===== config.mk =====
export PLATFORM = ihp-sg13g2
export DESIGN_NAME = maj_net_sequencer_flat
export DESIGN_NICKNAME = d
export VERILOG_FILES = /design/src/rtl/maj_net_sequencer_if.sv /design/src/rtl/maj_net_sequencer.sv /design/src/flat_wrapper.sv
export SDC_FILE = /design/constraint.sdc
export NUM_CORES = 1
export LEC_CHECK = 0
export BUFFER_PORTS_ARGS = -buffer_cell sg13g2_buf_2
export CORE_MARGIN = 30
export CORE_UTILIZATION = 38
export CTS_CLUSTER_DIAMETER = 120
export DETAILED_ROUTE_END_ITERATION = 10
export PLACE_DENSITY_LB_ADDON = 0.12
export REMOVE_ABC_BUFFERS = 1
export SYNTH_ARGS = -nofsm -noshare
export SYNTH_HDL_FRONTEND = slang
export SYNTH_SLANG_ARGS = --single-unit

===== constraint.sdc =====
create_clock -name clk -period 2.17 [get_ports clk]
set_input_delay 0.3255 -clock clk [delete_from_list [all_inputs] [get_ports clk]]
set_output_delay 0.3255 -clock clk [all_outputs]
set_load 0.02 [all_outputs]

===== src/rtl/maj_net_sequencer_if.sv =====
// Bus bundle for maj_net_sequencer: configuration writes, sweep request,
// status pulses and the assembled truth table.
interface maj_net_sequencer_if;
  logic         cfg_we;
  logic [3:0]   cfg_addr;
  logic [11:0]  cfg_wdata;
  logic         start;
  logic         busy;
  logic         done;
  logic         err;
  logic [127:0] tt;

  // Host side: programs the network and starts sweeps.
  modport master (
    output cfg_we, cfg_addr, cfg_wdata, start,
    input  busy, done, err, tt
  );

  // Sequencer side.
  modport slave (
    input  cfg_we, cfg_addr, cfg_wdata, start,
    output busy, done, err, tt
  );
endinterface


===== src/rtl/maj_net_sequencer.sv =====
// Time-multiplexed evaluator for a programmable network of up to eight
// 3-input majority gates over seven primary inputs. One gate is evaluated
// per cycle; all 128 input patterns are swept to build a 128-bit truth table.
module maj_net_sequencer (
  input  logic                  clk,
  input  logic                  rst_n,
  maj_net_sequencer_if.slave    bus
);

  localparam int unsigned NUM_GATES_MAX = 8;

  typedef enum logic [1:0] {
    ST_IDLE = 2'd0,
    ST_EVAL = 2'd1,
    ST_DONE = 2'd2
  } state_e;

  // Majority of three operands.
  function automatic logic maj3(input logic a, input logic b, input logic c);
    return (a & b) | (a & c) | (b & c);
  endfunction

  // Resolve one 4-bit operand select: 0 = constant 0, 1..7 = x0..x6,
  // 8..15 = current per-pattern gate value w0..w7.
  function automatic logic sel_operand(input logic [3:0] sel,
                                       input logic [7:0] x,
                                       input logic [7:0] w);
    logic [2:0] idx;
    logic       val;
    idx = sel[2:0] - 3'd1;
    case (sel[3])
      1'b0: begin
        if (sel[2:0] == 3'd0) begin
          val = 1'b0;
        end else begin
          val = x[idx];
        end
      end
      1'b1:    val = w[sel[2:0]];
      default: val = 1'b0;
    endcase
    return val;
  endfunction

  state_e                           state_q, state_d;
  logic [3:0]                       n_q, n_d;
  logic [NUM_GATES_MAX-1:0][11:0]   prog_q, prog_d;
  logic [6:0]                       pattern_q, pattern_d;
  logic [2:0]                       gate_q, gate_d;
  logic [7:0]                       w_q, w_d;
  logic [127:0]                     tt_q, tt_d;
  logic                             busy_q, busy_d;
  logic                             done_q, done_d;
  logic                             err_q, err_d;

  logic [11:0]                      entry_s;
  logic [7:0]                       x_s;
  logic                             op_a_s, op_b_s, op_c_s;
  logic                             w_new_s;
  logic                             last_gate_s;

  // Shared majority datapath for the gate currently addressed by gate_q.
  always_comb begin
    entry_s     = prog_q[gate_q];
    x_s         = {1'b0, pattern_q};
    op_a_s      = sel_operand(entry_s[3:0],  x_s, w_q);
    op_b_s      = sel_operand(entry_s[7:4],  x_s, w_q);
    op_c_s      = sel_operand(entry_s[11:8], x_s, w_q);
    w_new_s     = maj3(op_a_s, op_b_s, op_c_s);
    last_gate_s = ({1'b0, gate_q} == (n_q - 4'd1));
  end

  // Next-state, configuration and sweep bookkeeping.
  always_comb begin
    state_d   = state_q;
    n_d       = n_q;
    prog_d    = prog_q;
    pattern_d = pattern_q;
    gate_d    = gate_q;
    w_d       = w_q;
    tt_d      = tt_q;
    err_d     = 1'b0;

    case (state_q)
      ST_IDLE: begin
        // The write is resolved first so a same-cycle start sees it.
        if (bus.cfg_we) begin
          if (bus.cfg_addr < 4'd8) begin
            prog_d[bus.cfg_addr[2:0]] = bus.cfg_wdata;
          end else if (bus.cfg_addr == 4'd8) begin
            if ((bus.cfg_wdata[3:0] >= 4'd1) && (bus.cfg_wdata[3:0] <= 4'd8)) begin
              n_d = bus.cfg_wdata[3:0];
            end else begin
              err_d = 1'b1;
            end
          end else begin
            err_d = 1'b1;
          end
        end else begin
          prog_d = prog_q;
        end

        if (bus.start) begin
          if (n_d == 4'd0) begin
            err_d = 1'b1;
          end else begin
            state_d   = ST_EVAL;
            tt_d      = 128'd0;
            pattern_d = 7'd0;
            gate_d    = 3'd0;
            w_d       = 8'd0;
          end
        end else begin
          state_d = ST_IDLE;
        end
      end

      ST_EVAL: begin
        if (bus.cfg_we || bus.start) begin
          err_d = 1'b1;
        end else begin
          err_d = 1'b0;
        end

        if (last_gate_s) begin
          // Network output for this pattern; gate values restart at 0.
          tt_d[pattern_q] = w_new_s;
          w_d             = 8'd0;
          gate_d          = 3'd0;
          pattern_d       = pattern_q + 7'd1;
          if (pattern_q == 7'd127) begin
            state_d = ST_DONE;
          end else begin
            state_d = ST_EVAL;
          end
        end else begin
          w_d[gate_q] = w_new_s;
          gate_d      = gate_q + 3'd1;
        end
      end

      ST_DONE: begin
        if (bus.cfg_we || bus.start) begin
          err_d = 1'b1;
        end else begin
          err_d = 1'b0;
        end
        state_d = ST_IDLE;
      end

      default: begin
        state_d = ST_IDLE;
      end
    endcase

    busy_d = (state_d == ST_EVAL);
    done_d = (state_d == ST_DONE);
  end

  // State and output registers; reset aborts any sweep in progress.
  always_ff @(posedge clk or negedge rst_n) begin
    if (!rst_n) begin
      state_q   <= ST_IDLE;
      n_q       <= 4'd0;
      prog_q    <= '0;
      pattern_q <= 7'd0;
      gate_q    <= 3'd0;
      w_q       <= 8'd0;
      tt_q      <= 128'd0;
      busy_q    <= 1'b0;
      done_q    <= 1'b0;
      err_q     <= 1'b0;
    end else begin
      state_q   <= state_d;
      n_q       <= n_d;
      prog_q    <= prog_d;
      pattern_q <= pattern_d;
      gate_q    <= gate_d;
      w_q       <= w_d;
      tt_q      <= tt_d;
      busy_q    <= busy_d;
      done_q    <= done_d;
      err_q     <= err_d;
    end
  end

  assign bus.busy = busy_q;
  assign bus.done = done_q;
  assign bus.err  = err_q;
  assign bus.tt   = tt_q;

endmodule

===== src/flat_wrapper.sv =====
// flat-port wrapper written by rule: the top's interface ports become plain ports
module maj_net_sequencer_flat 
  (clk, rst_n, bus_cfg_we, bus_cfg_addr, bus_cfg_wdata, bus_start, bus_busy, bus_done, bus_err, bus_tt);
  maj_net_sequencer_if bus_i ();
  input  logic clk;
  input  logic rst_n;
  input wire logic [$bits(bus_i.cfg_we)-1:0] bus_cfg_we;
  input wire logic [$bits(bus_i.cfg_addr)-1:0] bus_cfg_addr;
  input wire logic [$bits(bus_i.cfg_wdata)-1:0] bus_cfg_wdata;
  input wire logic [$bits(bus_i.start)-1:0] bus_start;
  output wire logic [$bits(bus_i.busy)-1:0] bus_busy;
  output wire logic [$bits(bus_i.done)-1:0] bus_done;
  output wire logic [$bits(bus_i.err)-1:0] bus_err;
  output wire logic [$bits(bus_i.tt)-1:0] bus_tt;
  assign bus_i.cfg_we = bus_cfg_we;
  assign bus_i.cfg_addr = bus_cfg_addr;
  assign bus_i.cfg_wdata = bus_cfg_wdata;
  assign bus_i.start = bus_start;
  assign bus_busy = bus_i.busy;
  assign bus_done = bus_i.done;
  assign bus_err = bus_i.err;
  assign bus_tt = bus_i.tt;
  maj_net_sequencer u_core (.clk(clk), .rst_n(rst_n), .bus(bus_i));
endmodule

==> results.cfg, run 1 <==
[floorplanning]
tap_cells = 0
num_io_pins = 151
die_area_um2 = 106000
initial_utilization_pct = 38.2
core_um2 = 70000
chipWidth_um = 325
rows = 70
die_y_um = 325

[global_routing]
grt_max_degree = 9
grt_overflow = 0
first_global_vias = 13112
grt_pass1_wl_um = 97400
grt.total_usage_pct = 7.83
antenna_found_initial = 0

[clock_tree]
clock-sinks = 249
cts_tree = built
cts_root_buf = buf_8
clockBufferDepth = 3
cts_hold_buf = 0
clock_latency_ps = 310
clk_pin_slew_worst_paths_ps = 30
numCtsBuffers = 41
cts_max_level = 3

[power_and_ir_drop]
ir_drop_mv = 8.84
p_per_area_nw_per_um2 = 529
switchingPower_mw = 4.47
p_sw_share_pct = 27.5
comb_power_share_pct = 33.8
cellLeakagePower_nw = 2630
clkPwrFrac_pct = 24.1
internal_power_mw = 11.8
power.share.sequential_pct = 42.1

[drt]
wl_metal4_um = 1230
wl_metal3_um = 30200
via_count = 12896
drt-metal2-wl_um = 34000
drt-wirelength-per-cell_um = 34.5
vias_per_cell = 6.80
detail-route-antenna-nets = 0
firstDrtPassIters = 4
wirelength_um = 65400
route.detailed.drc = 0
drt-initial-drc-count = 641

[worst_setup_path]
path_buf_inv = 6
slowest_stage = dfrbpq_2
cpPeakStageDelay_ps = 240
cpLargestDelayFamily = buffers and inverters
path_max_fanout = 8
critPathRequiredTime_ps = 2350
end_kind = flop
crit_path_cell_trace = buf_8 > mux2_2 > nor2_1 > or4_1 > buf_8 > mux4_1 > a221oi_1 > nand2_2 > buf_2 > a21oi_2 > buf_8 > buf_8 > buf_8 > o21ai_1
cp_data_arrival_time_ps = 2280
critPathKind = reg -> reg
cpMostUsedCell = buf_8
startpoint_type = flop

[yosys]
synth.avg_cell_area_um2 = 17.3
yosys_warnings = 1
netlist_area_um2 = 26700
synth-seq-area-share_pct = 45.7
synth_cells = 1547
synth.distinct_cells = 39
synth_seq_cells = 249

[layout]
num-nets-final = 1917
multiInputGateArea_um2 = 11700
fin_util_pct = 43.9
fin_cells = 1897
final_layout_size_suffix_gt1_share_pct = 17.8
area_growth_syn_to_layout_pct = 15.1
ff_latch_area_um2 = 12200
antenna_cells = 0
fillerInstances = 4274

[timing]
finalCriticalPeriod_ps = 2100
rsz0062_at_grt = yes
tightestPinTransition_ps = 578
fmax_ghz = 0.476
report.final.slew_viol_count = 0
slew_headroom_pct = 76.9
hold_viol_final = 0
fin_crit_sh_pct = 96.8
setup_viol = 0
drv_fanout = 0
fin_skew_ps = 17.6

[run]
drv_cap = 0

[placement]
place_congestion = 0.516
dp_cells = 1835
dp_hpwl_um = 51000
io_buffers = 150

[status]
status = completed

[min_path]
hp-class = in -> reg
## registers in the layout, summed over array words and instances (netlist names)
| signal | flops |
|---|---|
| u_core.bus.err | 1 |
| u_core.prog_q | 96 |
| u_core.bus.busy | 1 |
| u_core.n_q | 4 |
| u_core.gate_q | 3 |
| u_core.bus.tt | 128 |
| u_core.pattern_q | 7 |
| u_core.bus.done | 1 |
| u_core.w_q | 8 |
## metrics by stage
stage / power (mW) / area, um2 / hold slack, ps / setup WS, ps / TNS, ps
after floorplan: 9.28 / 24000 / 286 / -2870 / -368740
after global placement: 11.8 / 28600 / 278 / -140 / -3580
after detailed placement: 11.8 / 28600 / 281 / -174 / -7810
after CTS: 15.8 / 30300 / 221 / 13.2 / 0
after global routing: 16.9 / 30800 / 218 / -71.0 / -4880
final: 16.3 / 30800 / 260 / 69.4 / 0
## layer usage
metal   vias up  global-route usage [%]  share of wire [%]
Metal1     6496                       -                  -
Metal2     6160                    18.8                 52
Metal3      234                    13.0                 46
Metal4        6                  0.0834                1.9
Metal5        -                       0              0.047
## placed cells by master, fill, tap and decap left out, types with 17 or more instances in the layout
master and count:
nand4_1 59, o21ai_1 234, nor3_1 17, nand2_1 106, nor2_1 37, nor4_1 57, mux4_1 19, nand3_1 233
dfrbpq_1 248, buf_8 37, mux2_1 115, a21oi_1 70, buf_2 201, nand2b_1 29, buf_1 248, buf_16 44
## layout make-up
class	count	area share, %
flip-flops and latches	249	39.7
multi-input cells	1085	38.1
repair buffers	504	16.3
clock buffers	42	5.56
inverters	16	0.295
clock inverters	1	0.0177
## worst paths after layout
kind | start | to | slack, ps | cells after the start
max | u_core.gate_q[0]$_DFFE_PN0P_ | u_core.bus.tt[79]$_DFFE_PN0P_ | 70 | 14
min | bus_cfg_wdata[1] | u_core.n_q[1]$_DFFE_PN0P_ | 260 | 2
max reg2reg | u_core.gate_q[0]$_DFFE_PN0P_ | u_core.bus.tt[79]$_DFFE_PN0P_ | 70 | 14
min reg2reg | u_core.bus.tt[1]$_DFFE_PN0P_ | u_core.bus.tt[1]$_DFFE_PN0P_ | 280 | 2
max in group asynchronous | rst_n | u_core.prog_q[18]$_DFFE_PN0P_ | 1130 | 4
min in group asynchronous | rst_n | u_core.bus.tt[34]$_DFFE_PN0P_ | 430 | 2
## synth_stat cells, drive strengths merged
cell    instances  area [um2]
nor2b          12         112
nor3           19         180
or4             1        14.5
or2            10        90.7
buf           197        2740
a21oi          79         760
and2           17         154
nor4           58         631
a22oi           4        43.4
dfrbpq        249       12200
inv            16        90.7
mux4           19         724
and3            4        50.8
xnor2           3        43.5
nand2b         31         292
nand2         109         791
nand4          59         642
or3             4        54.4
o21ai         234        2120
xor2            4        58.1
nor2           45         345
nand3b          7        88.9
a221oi          8         116
nand3         233        2110
mux2          120        2190
a21o            5        65.3
## worst register-to-register path, stage delays in order, from the launching register on
cell and delay, ps:
dfrbpq_2 240, buf_8 110, mux2_2 180, nor2_1 100, or4_1 170, buf_8 110
mux4_1 220, a221oi_1 220, nand2_2 100, buf_2 100, a21oi_2 80, buf_8 130
buf_8 100, buf_8 80, o21ai_1 70
## cell families (layout without fill, tap and decap cells)
logic type,count (synthesis),after routing,synth area share [%]
AO/OA/AOI/OAI,330,330,11.6
XOR/XNOR,7,7,0.380
buffers and inverters,213,563,10.6
flip-flops,249,249,45.7
multiplexers,139,139,10.9
AND/OR/NAND/NOR,609,609,20.8
## power groups by stage
stage | Combinational, mW | Clock, mW | Sequential (mW)
2_1_floorplan | 2.20 | 0 | 7.08
3_3_place_gp | 4.90 | 0 | 6.89
3_5_place_dp | 4.94 | 0 | 6.89
4_1_cts | 5.01 | 3.96 | 6.84
5_1_grt | 5.93 | 4.13 | 6.88
6_report | 5.49 | 3.92 | 6.85
## what timing repair did
item,4_1_cts,5_1_grt
pin swaps,3,70
resized for setup,7,39
setup endpoints to repair,109,136
setup buffers,3,16
(Power assumes the default switching activity.)
==> run 2: changes to the inputs <==
Settings changed: CELL_PAD_IN_SITES_DETAIL_PLACEMENT from default to 0, CELL_PAD_IN_SITES_GLOBAL_PLACEMENT from default to 1, SETUP_SLACK_MARGIN from default to 0.4, SKIP_LAST_GASP from default to 1.
==> run 2 against run 1 <==
Cell count up 1.0%. Die area is the same. Core utilization grew 1.4 points. Clock skew decreased by 5.6 ps. Critical endpoint is now u_core.bus.tt[6]$_DFFE_PN0P_. Highest routed layer unchanged.
==> results.cfg, run 2 (synthesis gave the netlist of run 1 again) <==
[timing]
rsz0062_at_grt = yes
finalCriticalPeriod_ps = 2100
report.final.slew_viol_count = 0
hold_viol_final = 0
fin_skew_ps = 12.0
fmax_ghz = 0.476
drv_fanout = 0
fin_crit_sh_pct = 96.8
worst_hold_slack_ps = 252
setup_viol = 0
tightestPinTransition_ps = 589
slew_headroom_pct = 76.5

[layout]
final_layout_size_suffix_gt1_share_pct = 20.0
fin_cells = 1916
fillerInstances = 4189
num-nets-final = 1936
ff_latch_area_um2 = 12200
fin_util_pct = 45.3
antenna_cells = 0
multiInputGateArea_um2 = 11800
final_cell_mix = dfrbpq_1, buf_1, o21ai_1, nand3_1, buf_2
layout_commonest_cell = dfrbpq_1
largest_reg_flops = 128
area_growth_syn_to_layout_pct = 18.7

[clock_tree]
numCtsBuffers = 41
cts_tree = built
clock-sinks = 249
clockBufferDepth = 3
clock_latency_ps = 310
cts_hold_buf = 0
cts_max_level = 3
clk_pin_slew_worst_paths_ps = 30
cts_root_buf = buf_8

[status]
status = completed

[power_and_ir_drop]
p_total_mw = 17.2
ir_drop_mv = 10.5
p_per_area_nw_per_um2 = 543
cellLeakagePower_nw = 2590

[drt]
wirelength_um = 66400
route.detailed.drc = 0
detail-route-antenna-nets = 0
drt-wirelength-per-cell_um = 34.7
vias_per_cell = 6.71
via_count = 12865
firstDrtPassIters = 4
drt-initial-drc-count = 565

[worst_setup_path]
startpoint_type = flop
end_kind = flop
path_max_fanout = 8
cpMostUsedCell = buf_16
critPathRequiredTime_ps = 2350
critPathKind = reg -> reg
slowest_stage = mux4_1
cp_data_arrival_time_ps = 2280
cpPeakStageDelay_ps = 260
crit_path_cell_trace = buf_2 > buf_8 > buf_16 > mux4_1 > and2_1 > a21oi_2 > buf_2 > mux4_1 > nand2_1 > and3_2 > o21ai_1 > a21oi_2 > buf_8 > buf_16 > buf_16 > o21ai_1

[min_path]
hp-class = in -> reg

[placement]
dp_cells = 1834
dp_hpwl_um = 51700
io_buffers = 150
place_congestion = 0.520

[global_routing]
grt_max_degree = 9
grt.total_usage_pct = 8.06
antenna_found_initial = 0
first_global_vias = 13579
grt_pass1_wl_um = 100000
grt_overflow = 0

[floorplanning]
initial_utilization_pct = 38.2
tap_cells = 0
rows = 70
chipWidth_um = 325
die_y_um = 325
num_io_pins = 151
core_um2 = 70000
die_area_um2 = 106000

[run]
drv_cap = 0
## run 2: cell types whose count changed in the layout (fill, tap and decap cells not counted), sizes merged
cell / before / now
buf: 546 / 565
## run 2: power by group
part,internal (mW),total [mW],switching (mW)
sequential,6.65,6.85,0.203
clock,2.51,3.90,1.39
combinational,3.43,6.47,3.04
## run 2: path summary, 6_finish.rpt
| path | start | endpoint | slack, ps | cells after the start |
|---|---|---|---|---|
| worst max-delay path | u_core.gate_q[0]$_DFFE_PN0P_ | u_core.bus.tt[6]$_DFFE_PN0P_ | 70 | 16 |
| worst min-delay path | bus_start | u_core.bus.err$_DFF_PN0_ | 250 | 3 |
| worst max register to register | u_core.gate_q[0]$_DFFE_PN0P_ | u_core.bus.tt[6]$_DFFE_PN0P_ | 70 | 16 |
| worst min register to register | u_core.bus.tt[40]$_DFFE_PN0P_ | u_core.bus.tt[40]$_DFFE_PN0P_ | 280 | 2 |
| max in group asynchronous | rst_n | u_core.prog_q[92]$_DFFE_PN0P_ | 1080 | 4 |
| min in group asynchronous | rst_n | u_core.bus.tt[59]$_DFFE_PN0P_ | 520 | 2 |
## run 2: area by class of cell
class,instances,area share (%)
Clock buffer,42,5.39
Clock inverter,1,0.0172
Inverter,16,0.286
Multi-Input combinational cell,1085,37.3
Sequential cell,249,38.5
Timing Repair Buffer,523,18.5
## run 2: worst max-delay path, delay by kind of cell (launching register included)
kind                   cells  cell delay [ps]
buffers and inverters      7              650
muxes                      2              490
and+or+nand+nor            3              330
AOI/OAI and AO/OA          4              320
DFF                        1              190
## run 2: layer usage
metal	vias up	GRT usage [%]	part of all wire, %	wire length [um]
Metal5	-	0	0.0060	4
Metal4	2	0.159	2.6	1750
Metal3	234	13.7	47	31100
Metal2	6089	18.9	51	33600
Metal1	6540	-	-	-
## run 2: what timing repair did
action,CTS,global route
pin swaps,114,42
setup buffers,18,21
resized for setup,60,41
endpoints found under the setup margin,161,145
## run 2: through the flow
| stage | setup TNS, ps | setup slack (ps) | instance area [um2] |
|---|---|---|---|
| after floorplan | -368740 | -2870 | 24000 |
| after global placement | -1430 | -88.3 | 28700 |
| after detailed placement | -1770 | -97.0 | 28700 |
| after CTS | 0 | 62.0 | 31200 |
| after global routing | -3810 | -79.8 | 31700 |
| final | 0 | 68.7 | 31700 |
==> run 3: changes to the inputs <==
Settings changed: BUFFER_PORTS_ARGS -buffer_cell sg13g2_buf_2 to -buffer_cell sg13g2_buf_1, CORE_MARGIN 30 to 20, CORE_UTILIZATION 38 to 25.
==> run 3 against run 2 <==
Sequential cell count is the same. Routed wire length increased by 8.2%. Clock power increased by 9.0%. Critical path type unchanged. Critical endpoint is now u_core.bus.tt[113]$_DFFE_PN0P_.
==> results.cfg, run 3 (synthesis gave the netlist of run 1 again) <==
[floorplanning]
tap_cells = 0
num_io_pins = 151
initial_utilization_pct = 25.5
chipWidth_um = 367
die_area_um2 = 135000
die_y_um = 367
rows = 85
core_um2 = 105000

[global_routing]
grt.total_usage_pct = 6.90
grt_max_degree = 9
antenna_found_initial = 0
busiest_layer = Metal2
first_global_vias = 13669
grt_overflow = 0
grt_pass1_wl_um = 106000
metal4_usage_pct = 0.173
metal3_usage_pct = 11.5
grt_use_metal2_pct = 16.4

[drt]
detail-route-antenna-nets = 0
drt-metal2-wl_um = 37500
via_count = 12840
wl_metal3_um = 33000
drt-initial-drc-count = 595
firstDrtPassIters = 5
route.detailed.drc = 0
vias_per_cell = 6.65
wirelength_um = 71900
wl_metal4_um = 1430
drt-wirelength-per-cell_um = 37.2

[clock_tree]
clk_pin_slew_worst_paths_ps = 30
cts_max_level = 3
cts_hold_buf = 0
clock_latency_ps = 270
numCtsBuffers = 41
cts_root_buf = buf_16
cts_tree = built
clock-sinks = 249
clockBufferDepth = 3

[layout]
antenna_cells = 0
layout_commonest_cell = buf_1
fin_cells = 1932
fin_util_pct = 30.2
largest_reg_flops = 128
final_cell_mix = buf_1, dfrbpq_1, o21ai_1, nand3_1, mux2_1
fillerInstances = 7023
area_growth_syn_to_layout_pct = 18.8
finalInstanceArea_um2 = 31700
num-nets-final = 1951
final_layout_size_suffix_gt1_share_pct = 12.4
ff_latch_area_um2 = 12200
multiInputGateArea_um2 = 11800

[timing]
rsz0062_at_grt = yes
slew_headroom_pct = 78.4
finalCriticalPeriod_ps = 2120
fin_crit_sh_pct = 97.5
layout_setup_ws_ps = 54.0
fmax_ghz = 0.473
drv_fanout = 0
hold_viol_final = 0
worst_hold_slack_ps = 285
tightestPinTransition_ps = 541
report.final.slew_viol_count = 0
setup_viol = 0
fin_skew_ps = 9.59

[power_and_ir_drop]
ir_drop_mv = 6.83
cellLeakagePower_nw = 4750
p_per_area_nw_per_um2 = 546

[placement]
place_congestion = 0.471
place_area_um2 = 28800
dp_cells = 1852
dp_hpwl_um = 56200
place_ws_ps = -216
io_buffers = 150

[run]
drv_cap = 0

[worst_setup_path]
critPathRequiredTime_ps = 2320
end_kind = flop
regToRegSetupSlack_ps = 50
startpoint_type = flop
cp_data_arrival_time_ps = 2270
critPathKind = reg -> reg
path_max_fanout = 8

[status]
status = completed

[min_path]
hp-class = reg -> reg
[run 3: power breakdown]
group / internal, mW / switching, mW / total [mW]
Clock: 2.76 / 1.48 / 4.25
Sequential: 6.65 / 0.226 / 6.88
Combinational: 3.18 / 3.03 / 6.21
Total: 12.6 / 4.74 / 17.3
[run 3: worst max-delay path: stages (launching register included)]
cell      delay [ps]
dfrbpq_2         220
buf_2            100
buf_8             80
buf_8             80
mux2_1           160
o21ai_1          160
and2_2           170
nor2_1            50
mux4_1           230
inv_1             40
a221oi_1         190
buf_8            160
buf_16            90
buf_1             80
nand4_1          110
nand3_1           70
[run 3: through the flow]
stage	setup TNS [ps]	power [mW]
final	0	17.3
after floorplan	-368740	9.28
after global placement	-15860	12.1
after detailed placement	-17220	12.0
after CTS	0	17.0
after global routing	-4750	18.1
[run 3: final cells by class]
cell class | count | area share, %
clock buffers | 41 | 5.86
repair buffers | 538 | 18.1
multi-input cells | 1085 | 37.2
inverters | 16 | 0.286
flip-flops and latches | 249 | 38.5
clock inverters | 3 | 0.0744
[run 3: per-layer routing]
layer   vias to the layer above  part of all wire [%]
Metal1                     6586                     -
Metal5                        -                     0
Metal3                      181                    46
Metal4                        0                   2.0
Metal2                     6073                    52
[run 3: worst paths after layout]
kind / from / to / cells after the start
hold / removal: u_core.bus.tt[79]$_DFFE_PN0P_ / u_core.bus.tt[79]$_DFFE_PN0P_ / 2
min in group asynchronous: rst_n / u_core.bus.tt[107]$_DFFE_PN0P_ / 2
setup / recovery: u_core.gate_q[0]$_DFFE_PN0P_ / u_core.bus.tt[113]$_DFFE_PN0P_ / 15
setup reg to reg: u_core.gate_q[0]$_DFFE_PN0P_ / u_core.bus.tt[113]$_DFFE_PN0P_ / 15
max in group asynchronous: rst_n / u_core.bus.tt[87]$_DFFE_PN0P_ / 4
hold reg to reg: u_core.bus.tt[79]$_DFFE_PN0P_ / u_core.bus.tt[79]$_DFFE_PN0P_ / 2
[run 3: timing repair]
| action | CTS | global route |
|---|---|---|
| setup buffers | 14 | 22 |
| resized for setup | 53 | 44 |
| setup endpoints to repair | 142 | 158 |
| pin swaps | 70 | 21 |
| cloned | 0 | 0 |
| endpoints found under the hold margin | 0 | 0 |
